$ cat config.mk
export PLATFORM = asap7
export DESIGN_NAME = pe_traffic_sink
export DESIGN_NICKNAME = d
export VERILOG_FILES = /design/src/rtl/noc_flit_pkg.sv /design/src/rtl/sink_fifo.sv /design/src/rtl/pe_traffic_sink.sv
export SDC_FILE = /design/constraint.sdc
export NUM_CORES = 1
export LEC_CHECK = 0
export ABC_AREA = 0
export BUFFER_PORTS_ARGS = -buffer_cell BUFx2_ASAP7_75t_R
export CORE_UTILIZATION = 25
export CORNER = TC
export DETAILED_ROUTE_END_ITERATION = 7
export GPL_ROUTABILITY_DRIVEN = 0
export RECOVER_POWER = 25
export SYNTH_ARGS = -nofsm -noshare
export SYNTH_HDL_FRONTEND = slang
export SYNTH_SLANG_ARGS = --single-unit
$ cat constraint.sdc
# times in ps, capacitances in fF
create_clock -name clk -period 1150 [get_ports clk]
set_clock_uncertainty 5 [all_clocks]
set_input_delay 57.5 -clock clk [delete_from_list [all_inputs] [get_ports clk]]
set_output_delay 57.5 -clock clk [all_outputs]
set_load 2 [all_outputs]
$ cat src/rtl/noc_flit_pkg.sv
// Shared single-flit NoC format: field positions, decoded view, sink FIFO entry and sink FSM states.
// Latency: n/a (types, constants and combinational helpers only).
// Backpressure: n/a.
package noc_flit_pkg;

    localparam int FLIT_W     = 40;
    localparam int TS_W       = 32;
    localparam int MARKER_B   = 39;
    localparam int SINGLE_B   = 38;
    localparam int RSVD_B     = 32;
    localparam int DEST_LSB   = 33;
    localparam int DEST_MAX_W = SINGLE_B - DEST_LSB;

    // Decoded view of one flit; bit layout matches the wire format exactly.
    typedef struct packed {
        logic                  marker;
        logic                  single;
        logic [DEST_MAX_W-1:0] dest;
        logic                  rsvd;
        logic [TS_W-1:0]       ts;
    } flit_fields_t;

    // One receive-buffer entry: format/route verdict plus the latency measured at accept.
    typedef struct packed {
        logic            err;
        logic [TS_W-1:0] lat;
    } sink_entry_t;

    localparam int SINK_ENTRY_W = $bits(sink_entry_t);

    typedef enum logic {
        ST_RUN    = 1'b0,
        ST_FROZEN = 1'b1
    } sink_state_t;

    function automatic flit_fields_t flit_decode(input logic [FLIT_W-1:0] f);
        flit_fields_t r;
        r.marker = f[MARKER_B];
        r.single = f[SINGLE_B];
        r.dest   = f[SINGLE_B-1:DEST_LSB];
        r.rsvd   = f[RSVD_B];
        r.ts     = f[TS_W-1:0];
        return r;
    endfunction

endpackage

$ cat src/rtl/sink_fifo.sv
// Synchronous show-ahead FIFO holding checked flit entries between accept and retire.
// Latency: written entry is visible at rd_dat the cycle after the write edge.
// Backpressure: full blocks writes, empty blocks reads; caller gates on the flags.
module sink_fifo #(
    parameter int WIDTH = 33,
    parameter int DEPTH = 4
) (
    input  logic             clk,
    input  logic             rst,
    input  logic             wr_en,
    input  logic [WIDTH-1:0] wr_dat,
    input  logic             rd_en,
    output logic [WIDTH-1:0] rd_dat,
    output logic             full,
    output logic             empty
);

    localparam int AW = $clog2(DEPTH);
    localparam logic [AW:0] PTR_ONE = 1;

    logic [WIDTH-1:0] mem_q [DEPTH];
    logic [AW:0]      wr_ptr_q;
    logic [AW:0]      rd_ptr_q;

    // Extra pointer MSB distinguishes full from empty when the index bits match.
    assign empty  = (wr_ptr_q == rd_ptr_q);
    assign full   = (wr_ptr_q[AW] != rd_ptr_q[AW]) && (wr_ptr_q[AW-1:0] == rd_ptr_q[AW-1:0]);
    assign rd_dat = mem_q[rd_ptr_q[AW-1:0]];

    // Pointer update; reset empties the FIFO regardless of stored data.
    always_ff @(posedge clk or posedge rst) begin
        if (rst) begin
            wr_ptr_q <= '0;
            rd_ptr_q <= '0;
        end else begin
            if (wr_en && !full) begin
                wr_ptr_q <= wr_ptr_q + PTR_ONE;
            end
            if (rd_en && !empty) begin
                rd_ptr_q <= rd_ptr_q + PTR_ONE;
            end
        end
    end

    // Storage write; contents need no reset since the pointers define validity.
    always_ff @(posedge clk) begin
        if (wr_en && !full) begin
            mem_q[wr_ptr_q[AW-1:0]] <= wr_dat;
        end
    end

endmodule

$ cat src/rtl/pe_traffic_sink.sv
// PE receive sink: checks flits, measures latency against a free-running counter, accumulates stats.
// Latency: accept to visible stat >= 2 cycles (1 in FIFO, 1 registered retire); optional SINK_HISTOGRAM_EN adds latency bins.
// Backpressure: o_data_ready = !fifo_full (0 in reset); i_sink_en low or i_done stalls retire, FIFO then fills.
module pe_traffic_sink
    import noc_flit_pkg::*;
#(
    parameter int ADDRESS      = 0,
    parameter int AddressWidth = 5,
    parameter int FIFO_DEPTH   = 4,
    parameter int LAT_SUM_W    = 48
) (
    input  logic                 clk,
    input  logic                 rst,
    input  logic [FLIT_W-1:0]    i_data,
    input  logic                 i_data_valid,
    output logic                 o_data_ready,
    input  logic                 i_sink_en,
    input  logic                 i_done,
    output logic [31:0]          o_pkt_count,
    output logic [15:0]          o_err_count,
    output logic [LAT_SUM_W-1:0] o_lat_sum,
    output logic [31:0]          o_lat_min,
    output logic [31:0]          o_lat_max,
    input  logic [2:0]           i_hist_sel,
    output logic [31:0]          o_hist_count
);

    localparam logic [AddressWidth-1:0] MY_ADDR = ADDRESS[AddressWidth-1:0];

    logic [31:0]  cnt_q;
    logic         ready_q;
    logic         done_q;
    sink_state_t  state_q;
    sink_state_t  state_d;
    logic         pop_en;
    logic         pop;
    logic         accept;
    logic         fifo_full;
    logic         fifo_empty;
    flit_fields_t flit_f;
    sink_entry_t  wr_entry;
    sink_entry_t  head;

    assign flit_f       = flit_decode(i_data);
    assign o_data_ready = ready_q & ~fifo_full;
    assign accept       = i_data_valid & o_data_ready;

    // Latency is taken modulo 2^32 so a timestamp from before a counter wrap still measures correctly.
    assign wr_entry.err = ~flit_f.marker | ~flit_f.single | flit_f.rsvd
                          | (flit_f.dest[AddressWidth-1:0] != MY_ADDR);
    assign wr_entry.lat = cnt_q - flit_f.ts;

    // Free-running cycle counter and the ready gate that holds off traffic during reset.
    always_ff @(posedge clk or posedge rst) begin
        if (rst) begin
            cnt_q   <= '0;
            ready_q <= 1'b0;
            done_q  <= 1'b0;
        end else begin
            cnt_q   <= cnt_q + 32'd1;
            ready_q <= 1'b1;
            done_q  <= i_done | done_q;
        end
    end

    sink_fifo #(
        .WIDTH (SINK_ENTRY_W),
        .DEPTH (FIFO_DEPTH)
    ) u_fifo (
        .clk    (clk),
        .rst    (rst),
        .wr_en  (accept),
        .wr_dat (wr_entry),
        .rd_en  (pop),
        .rd_dat (head),
        .full   (fifo_full),
        .empty  (fifo_empty)
    );

    // Run-state register; FROZEN is only left through reset.
    always_ff @(posedge clk or posedge rst) begin
        if (rst) begin
            state_q <= ST_RUN;
        end else begin
            state_q <= state_d;
        end
    end

    // Next state and retire permission; done_q also blocks the pop on the edge that enters FROZEN.
    always_comb begin
        state_d = state_q;
        pop_en  = 1'b0;
        case (state_q)
            ST_RUN: begin
                pop_en = ~done_q;
                if (done_q) begin
                    state_d = ST_FROZEN;
                end
            end
            ST_FROZEN: begin
                pop_en = 1'b0;
            end
            default: begin
                state_d = ST_FROZEN;
            end
        endcase
    end

    assign pop = pop_en & i_sink_en & ~fifo_empty;

    // Statistics update on retire; errors never touch the latency stats.
    always_ff @(posedge clk or posedge rst) begin
        if (rst) begin
            o_pkt_count <= '0;
            o_err_count <= '0;
            o_lat_sum   <= '0;
            o_lat_min   <= 32'hFFFF_FFFF;
            o_lat_max   <= '0;
        end else if (pop) begin
            if (head.err) begin
                if (o_err_count != 16'hFFFF) begin
                    o_err_count <= o_err_count + 16'd1;
                end
            end else begin
                o_pkt_count <= o_pkt_count + 32'd1;
                o_lat_sum   <= o_lat_sum + LAT_SUM_W'(head.lat);
                if (head.lat < o_lat_min) begin
                    o_lat_min <= head.lat;
                end
                if (head.lat > o_lat_max) begin
                    o_lat_max <= head.lat;
                end
            end
        end
    end

`ifdef SINK_HISTOGRAM_EN
    logic [31:0] hist_q [8];

    // Bin k covers [2^(k+2), 2^(k+3)); the end bins absorb everything below 8 and from 512 up.
    function automatic logic [2:0] hist_bin(input logic [31:0] lat);
        logic [2:0] b;
        b = 3'd0;
        for (int k = 1; k < 8; k++) begin
            if (lat >= (32'd1 << (k + 2))) begin
                b = 3'(k);
            end
        end
        return b;
    endfunction

    // Histogram bins advance together with the good-packet count.
    always_ff @(posedge clk or posedge rst) begin
        if (rst) begin
            for (int k = 0; k < 8; k++) begin
                hist_q[k] <= '0;
            end
        end else if (pop && !head.err) begin
            hist_q[hist_bin(head.lat)] <= hist_q[hist_bin(head.lat)] + 32'd1;
        end
    end

    assign o_hist_count = hist_q[i_hist_sel];
`else
    logic unused_hist_sel;
    assign unused_hist_sel = ^i_hist_sel;
    assign o_hist_count    = '0;
`endif

endmodule
==> metrics.yaml, run 1 <==
sta:
  report.final.hold_viol_count: 0
  setup_ws_ps: 362
  achievable-frequency_mhz: 1270
  drv_slew: 192
  setup_repair_after_global_routing_missed_its_margin: "false"
  finalWorstPathRequiredPeriod_ps: 788
  fin_setup_tns_ps: 0
  period_share_pct: 68.5
  max_slew.worst_pin.slew_ps: 514
  report.final.setup_viol: 0
  timing.slew.headroom_pct: -60.6
placement:
  buffer_ports.inserted: 205
  hpwl_um: 5850
  post-place-ws_ps: 375
logic_synthesis:
  synth_area_um2: 313
  synth-xor-area-share_pct: 13.0
  synthCells: 2322
  post_synth_num_cell_types: 41
  synth.avg_cell_area_um2: 0.135
  synth_compound_gate_area_share_pct: 19.6
  yosysSeqAreaShare_pct: 36.6
  ys.warnings.count: 1
  netlist_top_cells_area: "DFFASRHQNx1 24%, DFFHQNx1 12%, XNOR2x2 9.6%"
  synth-simple-area-share_pct: 20.8
  synthAdderAreaFrac_pct: 3.15
  synth_top_cell_by_area: "DFFASRHQNx1"
  synth.ff_latch_count: 333
  fraction_of_post_synthesis_cell_area_in_the_top_cell_type_by_area_pct: 24.3
  synth_comb_area_leader: "simple AND/OR/NAND/NOR gates"
  asyncSetResetFlopFracSynth_pct: 60.4
  ys_dominant_reg_cell: "DFFASRHQNx1"
hold_path:
  worst_hold_startpoint: "i_done"
  classification_of_the_worst_slack_hold_path: "in -> reg"
  hold-path-cell-count: 5
  min_delay_worst_endpoint: "done_q$_DFF_PP0_"
worst_setup_path:
  critPathTopFamily: "compound AO/OA/AOI/OAI gates"
  critical-path-slowest-cell: "DFFASRHQNx1"
  criticalPathCategory: "reg -> reg"
  timing.rr.start: "u_fifo.rd_ptr_q[1]$_DFFE_PP0P_"
  critPathCaptureType: "flop"
  critical_path.startpoint: "u_fifo.rd_ptr_q[1]$_DFFE_PP0P_"
  critPathRequiredTime_ps: 1220
  crit_fanout: 95
  timing.critical_path.buf_inv: 3
  cp_slowest_stage_delay_ps: 110
  timing.critical_path.cells: "BUFx10, INVx1, OAI21x1, AOI21x1, XNOR2x2, AND4x1, AND4x1, AND3x1, OA21x2, OA21x2, BUFx3, OA21x2"
  startpoint_type: "flop"
  worst_r2r_path_depth: 12
  r2r_end: "o_lat_max[26]$_DFFE_PP0P_"
  worst-r2r-setup-slack_ps: 362
  crit_arrival_ps: 858
  crit_top_cell: "OA21x2"
clock_network:
  clk_pin_slew_worst_paths_ps: 18
  cts_setup_buffers: 0
  cts-htree-levels: 1
  clk-insertion-delay-late_ps: 96
  cts.sinks: 333
  cts_hold_buf: 5
  number_of_gates_given_a_new_drive_strength_after_cts: 0
  root_cell_of_the_clock_tree: "BUFx8"
  cts_buffer_depth: 3
  cts_tree: "done"
  total_cts_buffers: 21
power_and_ir_drop:
  power_leakage_nw: 298
  p_per_area_mw_per_mm2: 3620
  power.total_mw: 1.26
  irDropWorstVdd_uv: 1610
detailed_routing:
  drc_errors: 0
  wl_m2_um: 3150
  detailroute.wirelength.m3_um: 3270
  routed_wl_um: 7460
  ant_nets: 0
  wirelength_per_cell_um: 2.48
  avgViaCountPerCell: 7.09
  via_count: 21300
  drt_first_pass_iters: 4
  drt_first_iter_violations: 472
  wl_m4_um: 842
floorplanning:
  fp-row-count: 130
  die_width_um: 37.4
  start_util_pct: 25.2
  ioPinCount: 241
  fp.dieH_um: 37.4
  placeableCoreArea_mm2: 0.00124
  die-area_mm2: 0.00140
global_routing:
  grt_remaining_overflow: 0
  maximum_number_of_pins_on_one_net_before_global_route_repair: 96
  global_route.usage.total_pct: 6.24
  grt_first_pass_wirelength_um: 11000
  vias_in_the_first_global_route: 18600
cells_and_area:
  drive_gt1_share_pct: 42.8
  final_common_cell: "NAND2x1"
  nets: 2717
  layout_common_cells: "310 x NAND2x1, 260 x INVx1, 260 x OA21x2"
  area_growth_pct: 11.3
  antenna_diode_count: 0
status:
  run_status: "finished, violations left"
  failed_checks: "capacitance limit, slew limit"
flow_run:
  timing.max_cap.violations: 1
==> tightest hold or removal path: cells and delay by family <==
kind | cells | cell delay (ps)
buf+inv | 4 | 56
simple gates | 1 | 7
==> layout make-up <==
class / count / area, um2
multi-input combinational: 1593 / 177
timing repair buffer: 224 / 16.6
tap: 326 / 9.51
inverter: 260 / 11.4
clock buffer: 30 / 7.86
tie: 234 / 10.2
clock inverter: 8 / 1.18
fill: 5624 / 893
sequential: 333 / 115
==> logic make-up (layout without fill, tap and decap cells) <==
group | after synthesis | after routing
adder cells (fa/ha/maj) | 74 | 74
flip-flops | 333 | 333
AND/OR/NAND/NOR | 726 | 726
AO/OA/AOI/OAI | 539 | 539
other | 2 | 234
XOR/XNOR | 254 | 254
buffers and inverters | 394 | 522
==> routing by layer <==
layer	part of all wire, %	up-vias	GRT usage, %
M1	-	8160	-
M2	42	12000	15.3
M3	44	1028	11.4
M4	11	161	2.87
M5	2.6	0	1.00
M6	0	0	0
M7	0	-	0
==> sequential cells by signal, summed over array words and instances, names as in the netlist <==
signal / count
cnt_q: 32
o_err_count: 16
o_pkt_count: 32
done_q: 1
o_lat_sum: 48
state_q: 1
ready_q: 1
u_fifo.rd_ptr_q: 3
u_fifo.wr_ptr_q: 3
u_fifo.mem_q: 132
o_lat_max: 32
o_lat_min: 32
==> cells in the mapped netlist (11+ instances only) <==
| cell type | count |
|---|---|
| XOR2x2 | 66 |
| OA211x2 | 92 |
| OR5x1 | 11 |
| AND3x1 | 30 |
| AOI211x1 | 12 |
| AND4x1 | 35 |
| NOR2x1 | 58 |
| OR2x2 | 75 |
| AO221x1 | 14 |
| AO21x1 | 41 |
| OR3x1 | 70 |
| OR4x1 | 25 |
| AND2x2 | 99 |
| DFFASRHQNx1 | 201 |
| DFFHQNx1 | 132 |
| OA21x2 | 260 |
| AO22x1 | 11 |
| AOI21x1 | 17 |
| XNOR2x2 | 188 |
| OAI21x1 | 41 |
| MAJx2 | 72 |
| OA33x2 | 12 |
| NAND2x1 | 310 |
| INVx1 | 260 |
| BUFx2 | 133 |
==> per-stage QoR <==
stage / util (%) / instance area [um2] / hold WS (ps) / std cells
4_1_cts: 28.1 / 349 / 0.0925 / 3008
3_5_place_dp: 27.4 / 340 / 49.8 / 2965
6_report: 28.1 / 349 / 5.03 / 3008
5_1_grt: 28.1 / 349 / 1.75 / 3008
2_1_floorplan: - / 324 / 39.0 / 2554
3_3_place_gp: 27.4 / 340 / 50.2 / 2965
==> worst max path at each step <==
stage,slack (ps),end,cells past startpoint
final,362,o_lat_max[26]$_DFFE_PP0P_,12
after detailed placement,375,o_lat_min[24]$_DFFE_PP1P_,13
after floorplan,271,o_lat_min[0]$_DFFE_PP1P_,1
after CTS,367,o_lat_min[29]$_DFFE_PP1P_,13
after global routing,326,o_lat_max[26]$_DFFE_PP0P_,12
after global placement,380,o_lat_min[24]$_DFFE_PP1P_,13
==> power by group <==
group	internal [mW]	switching [mW]	total [mW]	leakage (nW)
combinational	0.280	0.258	0.538	221
sequential	0.397	0.0489	0.446	64.1
clock	0.146	0.131	0.277	13.0
(Power assumes the default switching activity.)
==> run 2: changes to the inputs <==
Clock period 1150 ps to 770 ps, I/O delays scaled along.
==> run 2 against run 1 <==
- the flow finishes with violations (slew limit)
- design area is 0.61% higher
- core utilization grew 0.17 points
- sequential share of layout area shrank 0.20 points
- clock-buffer cell count unchanged
- via count rose by 0.98%
- non-clock buffer count up 15
- combinational power increased by 50%
- clock power is 58% higher
- critical path type unchanged
- largest cell class unchanged
- highest routed layer unchanged
==> metrics.yaml, run 2 (synthesized netlist as in run 1, its figures left out) <==
placement:
  dpl.cell_count: 2973
  buffer_ports.inserted: 205
  hpwl_um: 5860
  placement.cell_area_um2: 341
floorplanning:
  fp-row-count: 130
  fp.dieH_um: 37.4
  start_util_pct: 25.2
  die_width_um: 37.4
  ioPinCount: 241
  die-area_mm2: 0.00140
  placeableCoreArea_mm2: 0.00124
status:
  run_status: "finished, violations left"
  failed_checks: "slew limit"
worst_setup_path:
  critPathCaptureType: "flop"
  crit_path_end: "cnt_q[31]$_DFF_PP0_"
  critical-path-slowest-cell: "DFFASRHQNx1"
  timing.critical_path.cells: "OR5x1, OR3x1, OR3x1, OR5x1, OR5x1, OR5x1, OR2x2, OR3x1, OR4x1, OR5x1, XOR2x2"
  worst_r2r_path_depth: 11
  criticalPathCategory: "reg -> reg"
  startpoint_type: "flop"
  worst-r2r-setup-slack_ps: 96
  critPathTopFamily: "simple AND/OR/NAND/NOR gates"
  critical_path.startpoint: "cnt_q[3]$_DFF_PP0_"
  crit_arrival_ps: 747
  crit_fanout: 7
  cp_slowest_stage_delay_ps: 86
  crit_top_cell: "OR5x1"
  r2r_end: "cnt_q[31]$_DFF_PP0_"
  timing.critical_path.buf_inv: 0
  critPathRequiredTime_ps: 842
  timing.rr.start: "cnt_q[3]$_DFF_PP0_"
  critical_path_depth: 11
cells_and_area:
  final_common_cell: "NAND2x1"
  layout_common_cells: "310 x NAND2x1, 260 x INVx1, 260 x OA21x2"
  fillers: 5716
  finalInstanceArea_um2: 351
  drive_gt1_share_pct: 43.1
  antenna_diode_count: 0
  area_growth_pct: 12.0
  instances_no_fill: 3023
  number_of_flip_flops_in_the_largest_register: 132
  nets: 2732
global_routing:
  grt_first_pass_wirelength_um: 10900
  global_route.usage.total_pct: 6.18
  grt_remaining_overflow: 0
  maximum_number_of_pins_on_one_net_before_global_route_repair: 90
  vias_in_the_first_global_route: 18600
sta:
  fin_setup_tns_ps: 0
  achievable-frequency_mhz: 1480
  report.final.setup_viol: 0
  finalWorstPathRequiredPeriod_ps: 674
  setup_repair_after_global_routing_missed_its_margin: "false"
  timing.slew.headroom_pct: -57.5
  drv_slew: 90
  worst_hold_margin_ps: 7.58
  max_slew.worst_pin.slew_ps: 504
  report.final.hold_viol_count: 0
  period_share_pct: 87.6
power_and_ir_drop:
  irDropWorstVdd_uv: 1670
  power.total_mw: 1.91
  p_per_area_mw_per_mm2: 5440
  power_leakage_nw: 304
clock_network:
  root_cell_of_the_clock_tree: "BUFx8"
  clk_pin_slew_worst_paths_ps: 18
  total_cts_buffers: 21
  cts.sinks: 333
  cts_buffer_depth: 3
  cts-htree-levels: 1
  number_of_gates_given_a_new_drive_strength_after_cts: 0
  cts_tree: "done"
  clk-insertion-delay-late_ps: 96
flow_run:
  timing.max_cap.violations: 0
detailed_routing:
  wirelength_per_cell_um: 2.46
  drt_first_iter_violations: 519
  via_count: 21500
  drc_errors: 0
  drt_first_pass_iters: 4
  ant_nets: 0
  avgViaCountPerCell: 7.12
  routed_wl_um: 7440
hold_path:
  classification_of_the_worst_slack_hold_path: "in -> reg"
  hold-path-cell-count: 3
==> run 2: changes by cell type in the layout (fill, tap and decap cells not counted) <==
cell          previous run  this run
BUFx6f                   0         9
BUFx2                  214       221
BUFx3                   12         9
BUFx24                   2         4
INVx6                    0         2
BUFx10                   1         2
BUFx4                    1         0
CKINVDCx5p33             1         0
CKINVDCx6p67             1         0
INVx3                    5         4
INVx5                    0         1
==> run 2: timing repair <==
item	4_1_cts	5_1_grt
endpoints found under the hold margin	70	0
hold buffers	12	0
setup buffers	0	0
==> run 2: through the flow <==
step | setup slack (ps) | util (%)
2_1_floorplan | 131 | -
3_3_place_gp | 103 | 27.5
3_5_place_dp | 100 | 27.5
4_1_cts | 95.9 | 28.3
5_1_grt | 78.0 | 28.3
6_report | 95.6 | 28.3
==> run 2: worst min-delay path: cells and delay by family <==
kind	cells	cell delay, ps
adders and majority gates	1	32
AOI/OAI and AO/OA	1	31
buffers and inverters	1	18
==> run 2: worst min path at each step <==
stage / startpoint / endpoint
2_1_floorplan: i_done / done_q$_DFF_PP0_
3_3_place_gp: state_q$_DFF_PP0_ / state_q$_DFF_PP0_
3_5_place_dp: state_q$_DFF_PP0_ / state_q$_DFF_PP0_
4_1_cts: i_data[1] / u_fifo.mem_q[1][1]$_DFFE_PP_
5_1_grt: i_data[1] / u_fifo.mem_q[1][1]$_DFFE_PP_
6_report: i_data[1] / u_fifo.mem_q[1][1]$_DFFE_PP_
==> run 2: final cells by class <==
cell class,instances,area (um2),share of cell area (%)
inverters,260,11.4,3.24
tie cells,234,10.2,2.92
well taps,326,9.51,2.71
flip-flops and latches,333,115,32.7
clock inverters,8,0.773,0.220
repair buffers,239,18.5,5.26
multi-input cells,1593,177,50.6
clock buffers,30,8.54,2.43
==> run 2: layer usage <==
| layer | wire, um | vias to the layer above | global-route usage, % |
|---|---|---|---|
| M2 | 3170 | 12200 | 15.3 |
| M4 | 827 | 161 | 2.76 |
| M3 | 3260 | 963 | 11.4 |
| M1 | - | 8190 | - |
| M6 | 0 | 0 | 0 |
| M5 | 185 | 0 | 0.912 |
| M7 | 0 | - | 0 |
==> run 2: where the power goes <==
group	internal, mW	switching, mW
Combinational	0.420	0.386
Clock	0.241	0.197
Sequential	0.593	0.0730
==> run 3: changes to the inputs <==
Settings changed: REMOVE_ABC_BUFFERS set to 1.
==> run 3 against run 2 <==
- the flow finishes with violations (capacitance limit, slew limit)
- global-route usage fell by 0.14 points
- worst setup slack got worse by 11 ps
- sequential share of layout area rose by 0.088 points
- core utilization fell by 0.076 points
- clock-buffer cell count fell by 2
- critical path depth did not move
- via count fell by 1.6%
- die area did not move
- combinational power fell by 0.5%
- cell count barely moved
==> metrics.yaml, run 3 (synthesized netlist as in run 1, its figures left out) <==
status:
  run_status: "finished, violations left"
  failed_checks: "capacitance limit, slew limit"
power_and_ir_drop:
  combinationalPowerShare_pct: 42.7
  power.net_switching_mw: 0.648
  p_clk_share_pct: 21.8
  p_per_area_mw_per_mm2: 5360
  irDropWorstVdd_uv: 2000
  power_switching_share_pct: 34.5
  power_leakage_nw: 301
  p_seq_share_pct: 35.5
  internal-power_mw: 1.23
sta:
  worst_hold_margin_ps: 8.03
  finalWorstPathRequiredPeriod_ps: 685
  max_slew.worst_pin.slew_ps: 559
  report.final.hold_viol_count: 0
  setup_ws_ps: 84.9
  period_share_pct: 89.0
  achievable-frequency_mhz: 1460
  fin_setup_tns_ps: 0
  timing.slew.headroom_pct: -74.8
  report.final.setup_viol: 0
  drv_slew: 198
  setup_repair_after_global_routing_missed_its_margin: "false"
cells_and_area:
  drive_gt1_share_pct: 43.1
  area_growth_pct: 11.7
  layout_common_cells: "310 x NAND2x1, 260 x INVx1, 260 x OA21x2"
  antenna_diode_count: 0
  fillers: 5794
  finalInstanceArea_um2: 350
  nets: 2731
  post-route-util_pct: 28.2
  number_of_flip_flops_in_the_largest_register: 132
  final_common_cell: "NAND2x1"
floorplanning:
  die_width_um: 37.4
  die-area_mm2: 0.00140
  fp.dieH_um: 37.4
  placeableCoreArea_mm2: 0.00124
  fp-row-count: 130
  ioPinCount: 241
  start_util_pct: 25.2
detailed_routing:
  via_count: 21200
  wirelength_per_cell_um: 2.39
  drt_first_iter_violations: 494
  drc_errors: 0
  drt_first_pass_iters: 4
  routed_wl_um: 7220
  ant_nets: 0
  avgViaCountPerCell: 7.01
worst_setup_path:
  startpoint_type: "flop"
  critical-path-slowest-cell: "DFFASRHQNx1"
  critPathCaptureType: "flop"
  r2r_end: "cnt_q[31]$_DFF_PP0_"
  timing.critical_path.cells: "OR5x1, OR3x1, OR3x1, OR5x1, OR5x1, OR5x1, OR2x2, OR3x1, OR4x1, OR5x1, XOR2x2"
  worst-r2r-setup-slack_ps: 85
  cp_slowest_stage_delay_ps: 87
  crit_fanout: 7
  critPathRequiredTime_ps: 836
  crit_arrival_ps: 751
  timing.rr.start: "cnt_q[1]$_DFF_PP0_"
  crit_top_cell: "OR5x1"
  worst_r2r_path_depth: 11
  criticalPathCategory: "reg -> reg"
hold_path:
  classification_of_the_worst_slack_hold_path: "in -> reg"
  worst_hold_startpoint: "i_sink_en"
  min_delay_worst_endpoint: "u_fifo.rd_ptr_q[1]$_DFFE_PP0P_"
  hold-path-cell-count: 5
clock_network:
  clk_pin_slew_worst_paths_ps: 17
  root_cell_of_the_clock_tree: "BUFx8"
  total_cts_buffers: 21
  cts_tree: "done"
  cts_buffer_depth: 3
  clk-insertion-delay-late_ps: 94
  cts-htree-levels: 1
  cts.sinks: 333
placement:
  hpwl_um: 5650
  post-place-ws_ps: 92.9
  placement.cell_area_um2: 341
  buffer_ports.inserted: 205
global_routing:
  grt_first_pass_wirelength_um: 10800
  grt_remaining_overflow: 0
  maximum_number_of_pins_on_one_net_before_global_route_repair: 84
  global_route.usage.total_pct: 6.03
  vias_in_the_first_global_route: 19000
flow_run:
  timing.max_cap.violations: 1
==> run 3: changes by cell type in the layout (fill, tap and decap cells not counted), sizes merged <==
| cell | previous run | this run |
|---|---|---|
| BUF | 269 | 266 |
| CKINVDC | 0 | 2 |
| INV | 268 | 267 |
==> run 3: metal layers <==
metal | wire length [um] | vias up | GRT usage (%)
M1 | - | 8187 | -
M2 | 2900 | 12000 | 13.7
M3 | 3370 | 804 | 11.9
M4 | 569 | 210 | 1.95
M5 | 379 | 0 | 2.05
M6 | 0 | 0 | 0
M7 | 0 | - | 0
==> run 3: worst max-delay path: cells and delay by family (launching register included) <==
kind / cells / cell delay (ps)
xor gates and xnor gates: 1 / 36
and+or+nand+nor: 10 / 530
DFF: 1 / 87
==> run 3: area by class of cell <==
type	count	area (um2)	share of cell area, %
Timing Repair Buffer	238	18.0	5.13
Clock inverter	9	1.24	0.354
Clock buffer	28	7.64	2.18
Tap cell	326	9.51	2.72
Tie cell	234	10.2	2.92
Sequential cell	333	115	32.8
Multi-Input combinational cell	1593	177	50.7
Inverter	260	11.4	3.25
==> run 3: worst max-delay path by stage <==
stage	startpoint	to
4_1_cts	cnt_q[3]$_DFF_PP0_	cnt_q[31]$_DFF_PP0_
6_report	cnt_q[1]$_DFF_PP0_	cnt_q[31]$_DFF_PP0_
3_5_place_dp	cnt_q[3]$_DFF_PP0_	cnt_q[31]$_DFF_PP0_
3_3_place_gp	cnt_q[3]$_DFF_PP0_	cnt_q[31]$_DFF_PP0_
5_1_grt	cnt_q[1]$_DFF_PP0_	cnt_q[31]$_DFF_PP0_
2_1_floorplan	u_fifo.rd_ptr_q[1]$_DFFE_PP0P_	o_lat_max[0]$_DFFE_PP0P_
==> run 3: through the flow <==
stage                     power (mW)  std cells
after global placement          1.47       2971
after floorplan                 1.39       2420
after detailed placement        1.48       2971
final                           1.88       3021
after CTS                       1.89       3020
after global routing            1.95       3021
==> run 3: timing repair <==
item                                   CTS  global route
hold buffers                            12             1
resized for setup                        0             0
endpoints found under the hold margin   68            12
setup buffers                            0             0
==> run 3: power groups by stage <==
stage               Combinational (mW)  Clock [mW]  Sequential [mW]
global route                     0.841       0.433            0.672
global placement                 0.794           0            0.680
CTS                              0.800       0.419            0.667
detailed placement               0.797           0            0.679
finish                           0.802       0.409            0.666
floorplan                        0.718           0            0.675
